[src/rtl/ysyx_22041207_defs.sv]
// Shared constants for the fetch/decode front end: NOP encoding, boot pc,
// and the pointer-width helper used by the instruction queue.
package ysyx_22041207_defs;

  localparam logic [31:0] NOP_INST = 32'h00000013;
  localparam logic [63:0] RESET_PC = 64'h80000000;

  // One extra pointer bit distinguishes full from empty when the low bits match.
  function automatic int ptr_w(input int depth);
    return $clog2(depth) + 1;
  endfunction

endpackage

[src/rtl/ysyx_22041207_ifq_ram.sv]
// Instruction queue storage: DEPTH x W register array, one write port, one async read port.
// Write lands on the clock edge; read data follows the read address combinationally.
module ysyx_22041207_ifq_ram #(
  parameter int DEPTH = 2,
  parameter int W     = 97
) (
  input  logic                       clk,
  input  logic                       i_we,
  input  logic [$clog2(DEPTH)-1:0]   i_waddr,
  input  logic [W-1:0]               i_wdata,
  input  logic [$clog2(DEPTH)-1:0]   i_raddr,
  output logic [W-1:0]               o_rdata
);

  logic [W-1:0] r_mem [DEPTH];

  always_ff @(posedge clk) begin
    if (i_we) begin
      r_mem[i_waddr] <= i_wdata;
    end
  end

  assign o_rdata = r_mem[i_raddr];

endmodule

[src/rtl/ysyx_22041207_if_id_queue.sv]
// Fetch->decode instruction FIFO with one-cycle flush; 1-cycle latency, in_ready never depends on out_ready.
// Optional IFQ_BYPASS_EN forwards fetch straight to decode when the queue is empty (0-cycle latency).
module ysyx_22041207_if_id_queue
  import ysyx_22041207_defs::*;
#(
  parameter int DEPTH  = 2,
  parameter int PC_W   = 64,
  parameter int INST_W = 32
) (
  input  logic                       clk,
  input  logic                       rst,
  input  logic                       in_valid,
  output logic                       in_ready,
  input  logic [PC_W-1:0]            in_pc,
  input  logic [INST_W-1:0]          in_inst,
  input  logic                       flush,
  output logic                       out_valid,
  input  logic                       out_ready,
  output logic [PC_W-1:0]            out_pc,
  output logic [INST_W-1:0]          out_inst,
  output logic                       out_misalign,
  output logic [$clog2(DEPTH):0]     count
);

  localparam int PTR_W = ptr_w(DEPTH);
  localparam int AW    = PTR_W - 1;
  localparam int EW    = PC_W + INST_W + 1;
  localparam logic [INST_W-1:0] EMPTY_INST = (INST_W == 32) ? INST_W'(NOP_INST) : '0;

  logic [PTR_W-1:0] r_wr_ptr;
  logic [PTR_W-1:0] r_rd_ptr;
  logic             w_empty;
  logic             w_full;
  logic             w_bypass;
  logic             w_push;
  logic             w_pop;
  logic [EW-1:0]    w_wdata;
  logic [EW-1:0]    w_rdata;

  assign w_empty = (r_wr_ptr == r_rd_ptr);
  assign w_full  = (r_wr_ptr[AW] != r_rd_ptr[AW]) &&
                   (r_wr_ptr[AW-1:0] == r_rd_ptr[AW-1:0]);

`ifdef IFQ_BYPASS_EN
  assign w_bypass = w_empty && in_valid && !flush;
`else
  assign w_bypass = 1'b0;
`endif

  assign in_ready  = !w_full && !flush;
  assign out_valid = (!w_empty && !flush) || w_bypass;
  assign w_pop     = !w_empty && !flush && out_ready;
  // A bypassed entry consumed by decode this cycle never touches storage.
  assign w_push    = in_valid && in_ready && !(w_bypass && out_ready);

  assign w_wdata = {(in_pc[1:0] != 2'b00), in_pc, in_inst};

  ysyx_22041207_ifq_ram #(
    .DEPTH (DEPTH),
    .W     (EW)
  ) u_ram (
    .clk     (clk),
    .i_we    (w_push),
    .i_waddr (r_wr_ptr[AW-1:0]),
    .i_wdata (w_wdata),
    .i_raddr (r_rd_ptr[AW-1:0]),
    .o_rdata (w_rdata)
  );

  always_comb begin
    out_pc       = '0;
    out_inst     = EMPTY_INST;
    out_misalign = 1'b0;
    if (w_bypass) begin
      out_pc       = in_pc;
      out_inst     = in_inst;
      out_misalign = (in_pc[1:0] != 2'b00);
    end else if (!w_empty) begin
      {out_misalign, out_pc, out_inst} = w_rdata;
    end
  end

  assign count = r_wr_ptr - r_rd_ptr;

  always_ff @(posedge clk or posedge rst) begin
    if (rst) begin
      r_wr_ptr <= '0;
      r_rd_ptr <= '0;
    end else if (flush) begin
      r_rd_ptr <= r_wr_ptr;
    end else begin
      if (w_push) r_wr_ptr <= r_wr_ptr + 1'b1;
      if (w_pop)  r_rd_ptr <= r_rd_ptr + 1'b1;
    end
  end

endmodule

[config.mk]
export PLATFORM = ihp-sg13g2
export DESIGN_NAME = ysyx_22041207_if_id_queue
export DESIGN_NICKNAME = d
export VERILOG_FILES = /design/src/rtl/ysyx_22041207_defs.sv /design/src/rtl/ysyx_22041207_ifq_ram.sv /design/src/rtl/ysyx_22041207_if_id_queue.sv
export SDC_FILE = /design/constraint.sdc
export NUM_CORES = 1
export LEC_CHECK = 0
export ABC_AREA = 1
export BUFFER_PORTS_ARGS = -buffer_cell sg13g2_buf_2
export CORE_UTILIZATION = 49
export CTS_CLUSTER_SIZE = 7
export DETAILED_ROUTE_END_ITERATION = 6
export PLACE_DENSITY_LB_ADDON = 0.25
export SYNTH_ARGS = -nofsm -noshare
export SYNTH_HDL_FRONTEND = slang
export SYNTH_SLANG_ARGS = --single-unit
export TNS_END_PERCENT = 5
[constraint.sdc]
create_clock -name clk -period 1.38 [get_ports clk]
set_input_delay 0.138 -clock clk [delete_from_list [all_inputs] [get_ports clk]]
set_output_delay 0.138 -clock clk [all_outputs]
set_load 0.02 [all_outputs]
==> reports/metrics.cfg, run 1 <==
[power]
pwr_density_cell_mw_per_mm2=1140
pwr-share-comb_pct=40.5
sequentialPowerShare_pct=41.7
switchingPower_w=0.00908
clkPwrFrac_pct=17.8
vdd_drop_max_uv=19500
switching_share_pct=30.9
power_leakage_nw=929
internal_power_w=0.0203

[timing]
drv_fanout=1
finalSetupViolations=56
layout_setup_ws_ns=-0.0519
fin_crit_sh_pct=104
tightest_slew_ns=0.190
final_max_slew_viol_count=0
maxSlewHeadroom_pct=92.4
fin_crit_ns=1.43
max_freq_mhz=698
hold_violations=0
setup_tns_ns=-0.481
rsz0062_at_grt=yes
skew_ns=0.00671

[status]
status=finished with violations
violations=fanout limit, setup timing

[placed_design]
post-place-cells=1670
place_ws_ns=-0.0290
dp_hpwl_um=30200
gp_congestion=0.522
portBuffers=201
placed_cell_area_mm2=0.0217

[floorplanning]
die_w_um=229
die_y_um=229
ioPinCount=202
start_util_pct=49.5
n_tap_cell=0
die_area_mm2=0.0526
num_rows=51
core_area_mm2=0.0374

[setup_path]
worst_path_max_delay_cell=dfrbpq_2
critPathBufInv=5
setup.worst_path.class=reg -> out
worstReg2RegStart=r_rd_ptr[0]
start_kind=flip-flop
rr_worst_depth=9
cpLargestDelayFamily=buffers and inverters
slowest_delay_ns=0.25
crit_cells=8
path_common_cell=buf_8
critPathLaunch=r_rd_ptr[0]
crit_path_cell_trace=buf_8 > buf_8 > buf_8 > buf_1 > nor2b_1 > a21oi_1 > nor2_1 > buf_2
cp-end-kind=primary output
arrival_ns=1.29
critPathRequiredTime_ns=1.24
crit_path_max_fanout=8

[finish]
design_area_mm2=0.0257
final_cell_mix=nand2_1, buf_2, dfrbpq_1, nand3_1, tiehi
num_antenna_cells=0
drive_gt1_share_pct=19.9
fin_cells=1826
area_growth_pct=38.5
nFillCells=1801
layout_commonest_cell=nand2_1
layout.nets=1923

[yosys]
syn_area_mm2=0.0185
synth_top_area_share_pct=52.4
yosysWarnings=1
ys_seq_area_share_pct=52.4
synth_flop_cell=dfrbpq_1
netlist_instances=1208
syn_area_per_cell_um2=15.3
synth_top_area_cell=dfrbpq_1
synth-seq-cells=198
yosysUniqueCellTypes=22
synthTopCellsByArea=dfrbpq_1, nand2_1, nand3_1

[flow_run]
maxCapViolations=0

[route]
first_pass_iters=5
num_vias=9395
wl_um=40500
via_per_inst=5.15
wl_metal4_um=1420
wl_metal3_um=16900
ant_nets=0
metal2Wirelength_um=22200
wire_per_inst_um=22.2
drt_drc_violations_left=0
drt_iter0_markers=479

[clock_tree]
htree_levels=5
clk_pin_slew_worst_paths_ns=0.03
worstSkewPairLatency_ns=0.37
root_buffer=buf_8
cts_buffers=49
cts_tree=done
cts_sinks=198
clock_path_buffers=3

[global_routing]
grt_overflow=0
grt_max_degree=17
antenna_found_initial=0
grt_usage_pct=10.1
grt_pass1_wl_um=63000
grt_pass1_vias=9762

[worst_hold_path]
hp-class=in -> async

==> cell families (layout without fill, tap and decap cells) <==
family	after synthesis	after routing	share of synthesized area, %
AO/OA/AOI/OAI	102	102	5.00
XOR/XNOR	7	7	0.549
buffers and inverters	107	532	7.97
flip-flops	198	198	52.4
other	1	194	0.0392
AND/OR/NAND/NOR	793	793	34.1
==> routing by layer <==
layer | part of all wire (%) | global-route usage [%] | up-vias
Metal5 | 0.017 | 0 | -
Metal1 | - | - | 5092
Metal2 | 55 | 25.8 | 4079
Metal3 | 42 | 15.5 | 222
Metal4 | 3.5 | 0.249 | 2
==> area by class of cell <==
cell class | count | area, um^2 | share of cell area [%]
clock buffers | 49 | 1500 | 5.86
clock inverters | 6 | 32.7 | 0.127
inverters | 6 | 39.9 | 0.156
multi-input cells | 902 | 7390 | 28.8
flip-flops and latches | 198 | 9700 | 37.8
tie cells | 194 | 1410 | 5.49
repair buffers | 471 | 5580 | 21.7
==> metrics by stage <==
| step | total power, W | hold slack, ns | util (%) |
|---|---|---|---|
| 2_1_floorplan | 0.0188 | 0.241 | - |
| 3_3_place_gp | 0.0220 | 0.279 | 57.9 |
| 3_5_place_dp | 0.0223 | 0.282 | 57.9 |
| 4_1_cts | 0.0287 | 0.0328 | 67.5 |
| 5_1_grt | 0.0310 | 0.0388 | 68.6 |
| 6_report | 0.0293 | 0.0525 | 68.6 |
==> cell usage after synthesis, types with 3 or more instances <==
library cell and count:
dfrbpq_1 198, nor2_1 98, inv_1 5, buf_1 44
buf_8 10, a21oi_1 100, nand3_1 195, buf_4 11
nor2b_1 97, buf_16 11, xor2_1 3, buf_2 25
nand2_1 397, xnor2_1 4
==> timing repair <==
| action | 4_1_cts | 5_1_grt |
|---|---|---|
| setup buffers | 5 | 2 |
| endpoints found under the hold margin | 192 | 0 |
| gates resized for setup | 91 | 70 |
| hold buffers | 96 | 0 |
| pin swaps | 2 | 4 |
| endpoints found under the setup margin | 104 | 204 |
==> state kept, by name (all words and copies together) (netlist names) <==
signal       count
u_ram.r_mem    194
r_rd_ptr         2
r_wr_ptr         2
==> worst register-to-register path, stage by stage, from the launching register on <==
cell      delay, ns
dfrbpq_2       0.27
xor2_1         0.17
nor2_2         0.06
nor3_2         0.09
buf_4          0.14
buf_2          0.10
buf_2          0.08
buf_2          0.11
nand3_1        0.10
nand2_1        0.05
==> final timing paths <==
check                      slack, ns            endpoint
hold reg to reg                 0.29  u_ram.r_mem[0][19]
setup / recovery               -0.05          out_pc[42]
max in group asynchronous       1.31         r_wr_ptr[0]
min in group clk                0.06         r_rd_ptr[1]
setup reg to reg                0.09  u_ram.r_mem[0][27]
hold / removal                  0.05         r_wr_ptr[1]
==> power by group through the flow <==
stage,registers (W),clock network (W),logic [W]
detailed placement,0.0123,0,0.00999
global route,0.0124,0.00551,0.0131
finish,0.0122,0.00521,0.0119
global placement,0.0122,0,0.00983
floorplan,0.0119,0,0.00686
CTS,0.0122,0.00527,0.0112
Power figures use the tool's default switching activity.
==> run 2: changes to the inputs <==
--- a/config.mk
+++ b/config.mk
@@ -7,9 +7,12 @@
 export LEC_CHECK = 0
 export ABC_AREA = 1
 export BUFFER_PORTS_ARGS = -buffer_cell sg13g2_buf_2
-export CORE_UTILIZATION = 49
+export CELL_PAD_IN_SITES_DETAIL_PLACEMENT = 0
+export CELL_PAD_IN_SITES_GLOBAL_PLACEMENT = 1
+export CORE_UTILIZATION = 44
 export CTS_CLUSTER_SIZE = 7
 export DETAILED_ROUTE_END_ITERATION = 6
+export MAX_ROUTING_LAYER = Metal4
 export PLACE_DENSITY_LB_ADDON = 0.25
 export SYNTH_ARGS = -nofsm -noshare
 export SYNTH_HDL_FRONTEND = slang
==> run 2 against run 1 <==
Net effect: the run still ends with fanout limit, setup timing unresolved; critical path depth shrank 1; global-route usage is 2.5 points higher; sequential power about the same; critical path type unchanged.
==> reports/metrics.cfg, run 2 (same netlist as run 1, synthesis figures left out) <==
[setup_path]
critPathRequiredTime_ns=1.24  ; about the same
worstReg2RegStart=r_rd_ptr[0]
start_kind=flip-flop
critPathLaunch=r_rd_ptr[0]
cp-end-kind=primary output
crit_path_max_fanout=8  ; unchanged
setup.worst_path.class=reg -> out
rr_worst_depth=8  ; -1
arrival_ns=1.33  ; +0.04 ns

[global_routing]
grt_overflow=0  ; unchanged
grt_usage_pct=12.6  ; +2.5 points
grt_pass1_wl_um=62500  ; -0.73%
antenna_found_initial=0  ; unchanged
grt_max_degree=17  ; unchanged
grt_pass1_vias=9716  ; -0.47%

[floorplanning]
core_area_mm2=0.0410  ; +9.6%
start_util_pct=45.2  ; -4.3 points
num_rows=53  ; +3.9%
die_w_um=240  ; +4.7%
die_area_mm2=0.0577  ; +9.6%
n_tap_cell=0  ; unchanged
die_y_um=240  ; +4.7%
ioPinCount=202  ; unchanged

[route]
drt_iter0_markers=405  ; -15%
drt_drc_violations_left=0  ; unchanged
first_pass_iters=4  ; -1
wl_um=40200  ; -0.91%
wl_metal3_um=17700  ; +4.5%
wire_per_inst_um=22.0  ; -0.75%
ant_nets=0  ; unchanged
num_vias=9054  ; -3.6%
metal2Wirelength_um=21900  ; -1.0%
wl_metal4_um=517  ; -63%
via_per_inst=4.97  ; -3.5%

[timing]
max_freq_mhz=683  ; -2.2%
fin_crit_sh_pct=106  ; +2.3 points
drv_fanout=1  ; unchanged
finalSetupViolations=85  ; +52%
maxSlewHeadroom_pct=91.2  ; -1.2 points
fin_hold_ws_ns=0.0621  ; +0.00958 ns
fin_crit_ns=1.46  ; +0.0321 ns
layout_setup_ws_ns=-0.0840  ; -0.0321 ns
rsz0062_at_grt=yes
hold_violations=0  ; unchanged
final_max_slew_viol_count=0  ; unchanged
skew_ns=0.00417  ; -0.00253 ns
tightest_slew_ns=0.221  ; +0.0312 ns

[placed_design]
gp_congestion=0.659  ; +26%
place_ws_ns=-0.00855  ; +0.0204 ns
dp_hpwl_um=30500  ; +0.92%
placed_cell_area_mm2=0.0217  ; +0.33%
portBuffers=201  ; unchanged

[clock_tree]
clk_pin_slew_worst_paths_ns=0.03  ; about the same
worstSkewPairLatency_ns=0.37  ; about the same
cts_buffers=49  ; unchanged
cts_tree=done
cts_sinks=198  ; unchanged
htree_levels=5  ; unchanged
root_buffer=buf_8
clock_path_buffers=3  ; unchanged

[finish]
regMostFlops=u_ram.r_mem
layout.nets=1920  ; -0.16%
final_cell_mix=nand2_1, buf_2, nand3_1, dfrbpq_1, tiehi
drive_gt1_share_pct=20.8  ; +0.86 points
design_area_mm2=0.0261  ; +1.8%
reg_top3=u_ram.r_mem: 194 flops, r_rd_ptr: 2 flops, r_wr_ptr: 2 flops
num_antenna_cells=0  ; unchanged
layout_commonest_cell=nand2_1
area_growth_pct=41.0
largest_reg_flops=194  ; unchanged

[power]
vdd_drop_max_uv=21500  ; +10%
switchingPower_w=0.00931  ; +2.6%
switching_share_pct=30.5  ; -0.43 points
internal_power_w=0.0212  ; +4.7%
pwr-share-comb_pct=43.0  ; +2.5 points
power_leakage_nw=1130  ; +21%
clkPwrFrac_pct=17.1  ; -0.7 points
pwr_density_cell_mw_per_mm2=1170  ; +2.2%
sequentialPowerShare_pct=39.9  ; -1.8 points

[status]
status=finished with violations
violations=fanout limit, setup timing

[worst_hold_path]
hold_depth=4
hp-start=out_ready
hp-class=in -> reg

[flow_run]
maxCapViolations=0  ; unchanged

-- run 2: changes by cell type in the layout (fill, tap and decap cells not counted), sizes merged --
cell  before  now
buf      424  421
-- run 2: worst paths after layout --
| path | end | slack, ns |
|---|---|---|
| max | out_pc[11] | -0.08 |
| min | r_rd_ptr[0] | 0.06 |
| max reg2reg | u_ram.r_mem[0][7] | 0.06 |
| min reg2reg | u_ram.r_mem[0][93] | 0.29 |
| max in group asynchronous | r_wr_ptr[0] | 1.29 |
| min in group asynchronous | r_wr_ptr[1] | 0.07 |
-- run 2: timing repair --
action | 4_1_cts | 5_1_grt
gates resized for setup | 84 | 88
endpoints found under the hold margin | 192 | 0
hold buffers | 96 | 0
pin swaps | 3 | 6
setup buffers | 6 | 3
setup endpoints to repair | 109 | 184
-- run 2: critical path: stages (launching register included) --
cell,delay [ns]
dfrbpq_2,0.24
xnor2_1,0.16
nand2_2,0.14
inv_8,0.09
buf_16,0.10
buf_8,0.08
nor2_1,0.04
buf_2,0.10
-- run 2: final cells by class --
cell class,instances,area (um^2)
fillers,2143,14900
flip-flops and latches,198,9710
multi-input cells,902,7470
repair buffers,468,5940
clock buffers,49,1500
tie cells,194,1410
inverters,6,45.4
clock inverters,6,32.7
-- run 2: layer usage --
layer / share of wire [%] / GRT usage (%) / up-vias
Metal1: - / - / 5084
Metal2: 55 / 22.7 / 3892
Metal3: 44 / 14.5 / 78
Metal4: 1.3 / 0 / 0
Metal5: 0 / - / -
-- run 2: power groups by stage --
stage | Sequential [W] | Combinational (W) | Clock, W
after floorplan | 0.0119 | 0.00686 | 0
after global placement | 0.0122 | 0.0101 | 0
after detailed placement | 0.0122 | 0.0102 | 0
after CTS | 0.0122 | 0.0117 | 0.00530
after global routing | 0.0124 | 0.0143 | 0.00554
final | 0.0122 | 0.0131 | 0.00522
-- run 2: metrics by stage --
stage	util, %	power (W)	instances	TNS, ns
floorplan	-	0.0188	1401	0
global placement	53.1	0.0223	1663	0
detailed placement	53.1	0.0225	1663	-0.0159
CTS	62.0	0.0292	1820	-6.63
global route	63.7	0.0322	1823	-18.94
finish	63.7	0.0305	1823	-4.76
==> run 3: changes to the inputs <==
--- a/config.mk
+++ b/config.mk
@@ -13,7 +13,7 @@
 export CTS_CLUSTER_SIZE = 7
 export DETAILED_ROUTE_END_ITERATION = 6
 export MAX_ROUTING_LAYER = Metal4
-export PLACE_DENSITY_LB_ADDON = 0.25
+export PLACE_DENSITY = 0.93
 export SYNTH_ARGS = -nofsm -noshare
 export SYNTH_HDL_FRONTEND = slang
 export SYNTH_SLANG_ARGS = --single-unit
==> run 3 against run 2 <==
Net effect: the flow still finishes with violations (fanout limit, setup timing); die area unchanged; routed wire length increased by 2.3%; global-route usage rose by 0.20 points; register-to-register slack worse by 0.05 ns; first-iteration DRC count is 21% higher; flip-flop and latch count unchanged; highest routed layer unchanged; clock skew is 0.0033 ns higher; cell area shrank 0.76%; count of clock-buffer cells in the layout did not move; critical path depth is the same; core utilization fell by 0.48 points.
==> reports/metrics.cfg, run 3 (same netlist as run 1, synthesis figures left out) <==
[status]
status=finished with violations
violations=fanout limit, setup timing

[global_routing]
antenna_found_initial=0  ; unchanged
grt_max_degree=17  ; unchanged
grt_pass1_vias=10006  ; +3.0%
grt_pass1_wl_um=63500  ; +1.5%
grt_overflow=0  ; unchanged
grt_usage_pct=12.8  ; +0.20 points

[timing]
tightest_slew_ns=0.286  ; +0.0648 ns
layout_setup_ws_ns=-0.0539  ; +0.0301 ns
maxSlewHeadroom_pct=88.6  ; -2.6 points
rsz0062_at_grt=yes
hold_violations=0  ; unchanged
drv_fanout=1  ; unchanged
max_freq_mhz=697  ; +2.1%
fin_crit_ns=1.43  ; -0.0301 ns
skew_ns=0.00745  ; +0.00328 ns
fin_crit_sh_pct=104  ; -2.2 points
final_max_slew_viol_count=0  ; unchanged
finalSetupViolations=52  ; -39%

[power]
vdd_drop_max_uv=27500  ; +28%
pwr_density_cell_mw_per_mm2=1160  ; -0.75%
power_leakage_nw=1140  ; +1.2%

[placed_design]
portBuffers=201  ; unchanged
post-place-cells=1669  ; +0.36%
dp_hpwl_um=30700  ; +0.69%
gp_congestion=0.646  ; -2.0%

[setup_path]
crit_path_cell_trace=xnor2_1 > nand2_2 > inv_8 > buf_8 > buf_1 > nor2_1 > buf_2
cp-end-kind=primary output
cpLargestDelayFamily=buffers and inverters
slowest_delay_ns=0.23  ; about the same
start_kind=flip-flop
arrival_ns=1.30  ; -0.03 ns
setup.worst_path.class=reg -> out
crit_path_max_fanout=7  ; -1
worst_path_max_delay_cell=dfrbpq_2
critPathBufInv=4  ; unchanged
critPathRequiredTime_ns=1.24  ; about the same

[clock_tree]
clock_path_buffers=3  ; unchanged
htree_levels=5  ; unchanged
cts_tree=done
worstSkewPairLatency_ns=0.37  ; about the same
cts_sinks=198  ; unchanged
clk_pin_slew_worst_paths_ns=0.03  ; about the same
root_buffer=buf_8
cts_buffers=49  ; unchanged

[floorplanning]
ioPinCount=202  ; unchanged
die_y_um=240  ; unchanged
die_area_mm2=0.0577  ; unchanged
core_area_mm2=0.0410  ; unchanged
die_w_um=240  ; unchanged
num_rows=53  ; unchanged
n_tap_cell=0  ; unchanged
start_util_pct=45.2  ; unchanged

[route]
num_vias=9388  ; +3.7%
ant_nets=0  ; unchanged
via_per_inst=5.13  ; +3.3%
wire_per_inst_um=22.5  ; +1.9%
drt_drc_violations_left=0  ; unchanged
drt_iter0_markers=492  ; +21%
wl_um=41100  ; +2.3%
first_pass_iters=4  ; unchanged

[finish]
fin_cells=1830  ; +0.38%
regMostFlops=u_ram.r_mem
drive_gt1_share_pct=21.3  ; +0.47 points
reg_top3=u_ram.r_mem: 194 flops, r_rd_ptr: 2 flops, r_wr_ptr: 2 flops
finalCoreUtilization_pct=63.2  ; -0.48 points
layout_commonest_cell=nand2_1
final_cell_mix=nand2_1, buf_2, nand3_1, dfrbpq_1, tiehi
layout.nets=1927  ; +0.36%
largest_reg_flops=194  ; unchanged
num_antenna_cells=0  ; unchanged
nFillCells=2107  ; -1.7%
area_growth_pct=39.9

[flow_run]
maxCapViolations=0  ; unchanged

[worst_hold_path]
hp-class=in -> async

==> run 3: cell types whose count changed in the layout (fill, tap and decap cells not counted), moves of 3 or more <==
cell,delta
a21oi_1,-5
buf_1,-10
nor2_1,+13
a21oi_2,+5
buf_2,+30
buf_8,-11
buf_16,-3
nor2_2,-13
==> run 3: worst paths after layout <==
check | to | depth (start not counted) | start | slack, ns
worst min-delay path | r_wr_ptr[1] | 2 | rst | 0.06
worst max-delay path | out_inst[25] | 7 | r_rd_ptr[0] | -0.05
worst max register to register | u_ram.r_mem[0][37] | 10 | r_rd_ptr[0] | 0.01
max in group asynchronous | r_rd_ptr[1] | 2 | rst | 1.30
worst min register to register | u_ram.r_mem[0][72] | 2 | u_ram.r_mem[0][72] | 0.29
min in group clk | r_rd_ptr[0] | 4 | out_ready | 0.10
==> run 3: what timing repair did <==
| item | in CTS | in global routing |
|---|---|---|
| hold buffers | 96 | 0 |
| setup buffers | 4 | 7 |
| gates resized for setup | 64 | 109 |
| hold endpoints to repair | 192 | 0 |
| pin swaps | 3 | 4 |
| endpoints found under the setup margin | 117 | 254 |
==> run 3: report_power, final <==
group	total (W)	switching (W)	internal [W]
Clock	0.00521	0.00176	0.00345
Combinational	0.0126	0.00668	0.00596
Sequential	0.0122	0.000852	0.0114
==> run 3: stage by stage <==
step           instance area (um^2)  power (W)  hold slack [ns]  setup TNS (ns)  setup slack (ns)
4_1_cts                       25100     0.0284           0.0454           -4.14           -0.0706
5_1_grt                       25900     0.0317           0.0400          -11.73            -0.162
6_report                      25900     0.0301           0.0602          -0.503           -0.0539
2_1_floorplan                 19900     0.0188            0.241               0             0.241
3_5_place_dp                  21800     0.0225            0.282          -0.471           -0.0323
3_3_place_gp                  21800     0.0223            0.280               0           0.00128
==> run 3: layer usage <==
| metal | global-route usage (%) | routed length (um) | share of wire (%) |
|---|---|---|---|
| Metal3 | 14.5 | 17500 | 43 |
| Metal2 | 23.2 | 22700 | 55 |
| Metal4 | 0.136 | 884 | 2.2 |
| Metal5 | - | 0 | 0 |
==> run 3: area by class of cell <==
cell class / instances / area (um^2) / area share, %
Clock buffer: 49 / 1500 / 5.81
Tie cell: 194 / 1410 / 5.43
Inverter: 6 / 45.4 / 0.175
Clock inverter: 6 / 32.7 / 0.126
Sequential cell: 198 / 9710 / 37.5
Multi-Input combinational cell: 902 / 7450 / 28.8
Timing Repair Buffer: 475 / 5760 / 22.2
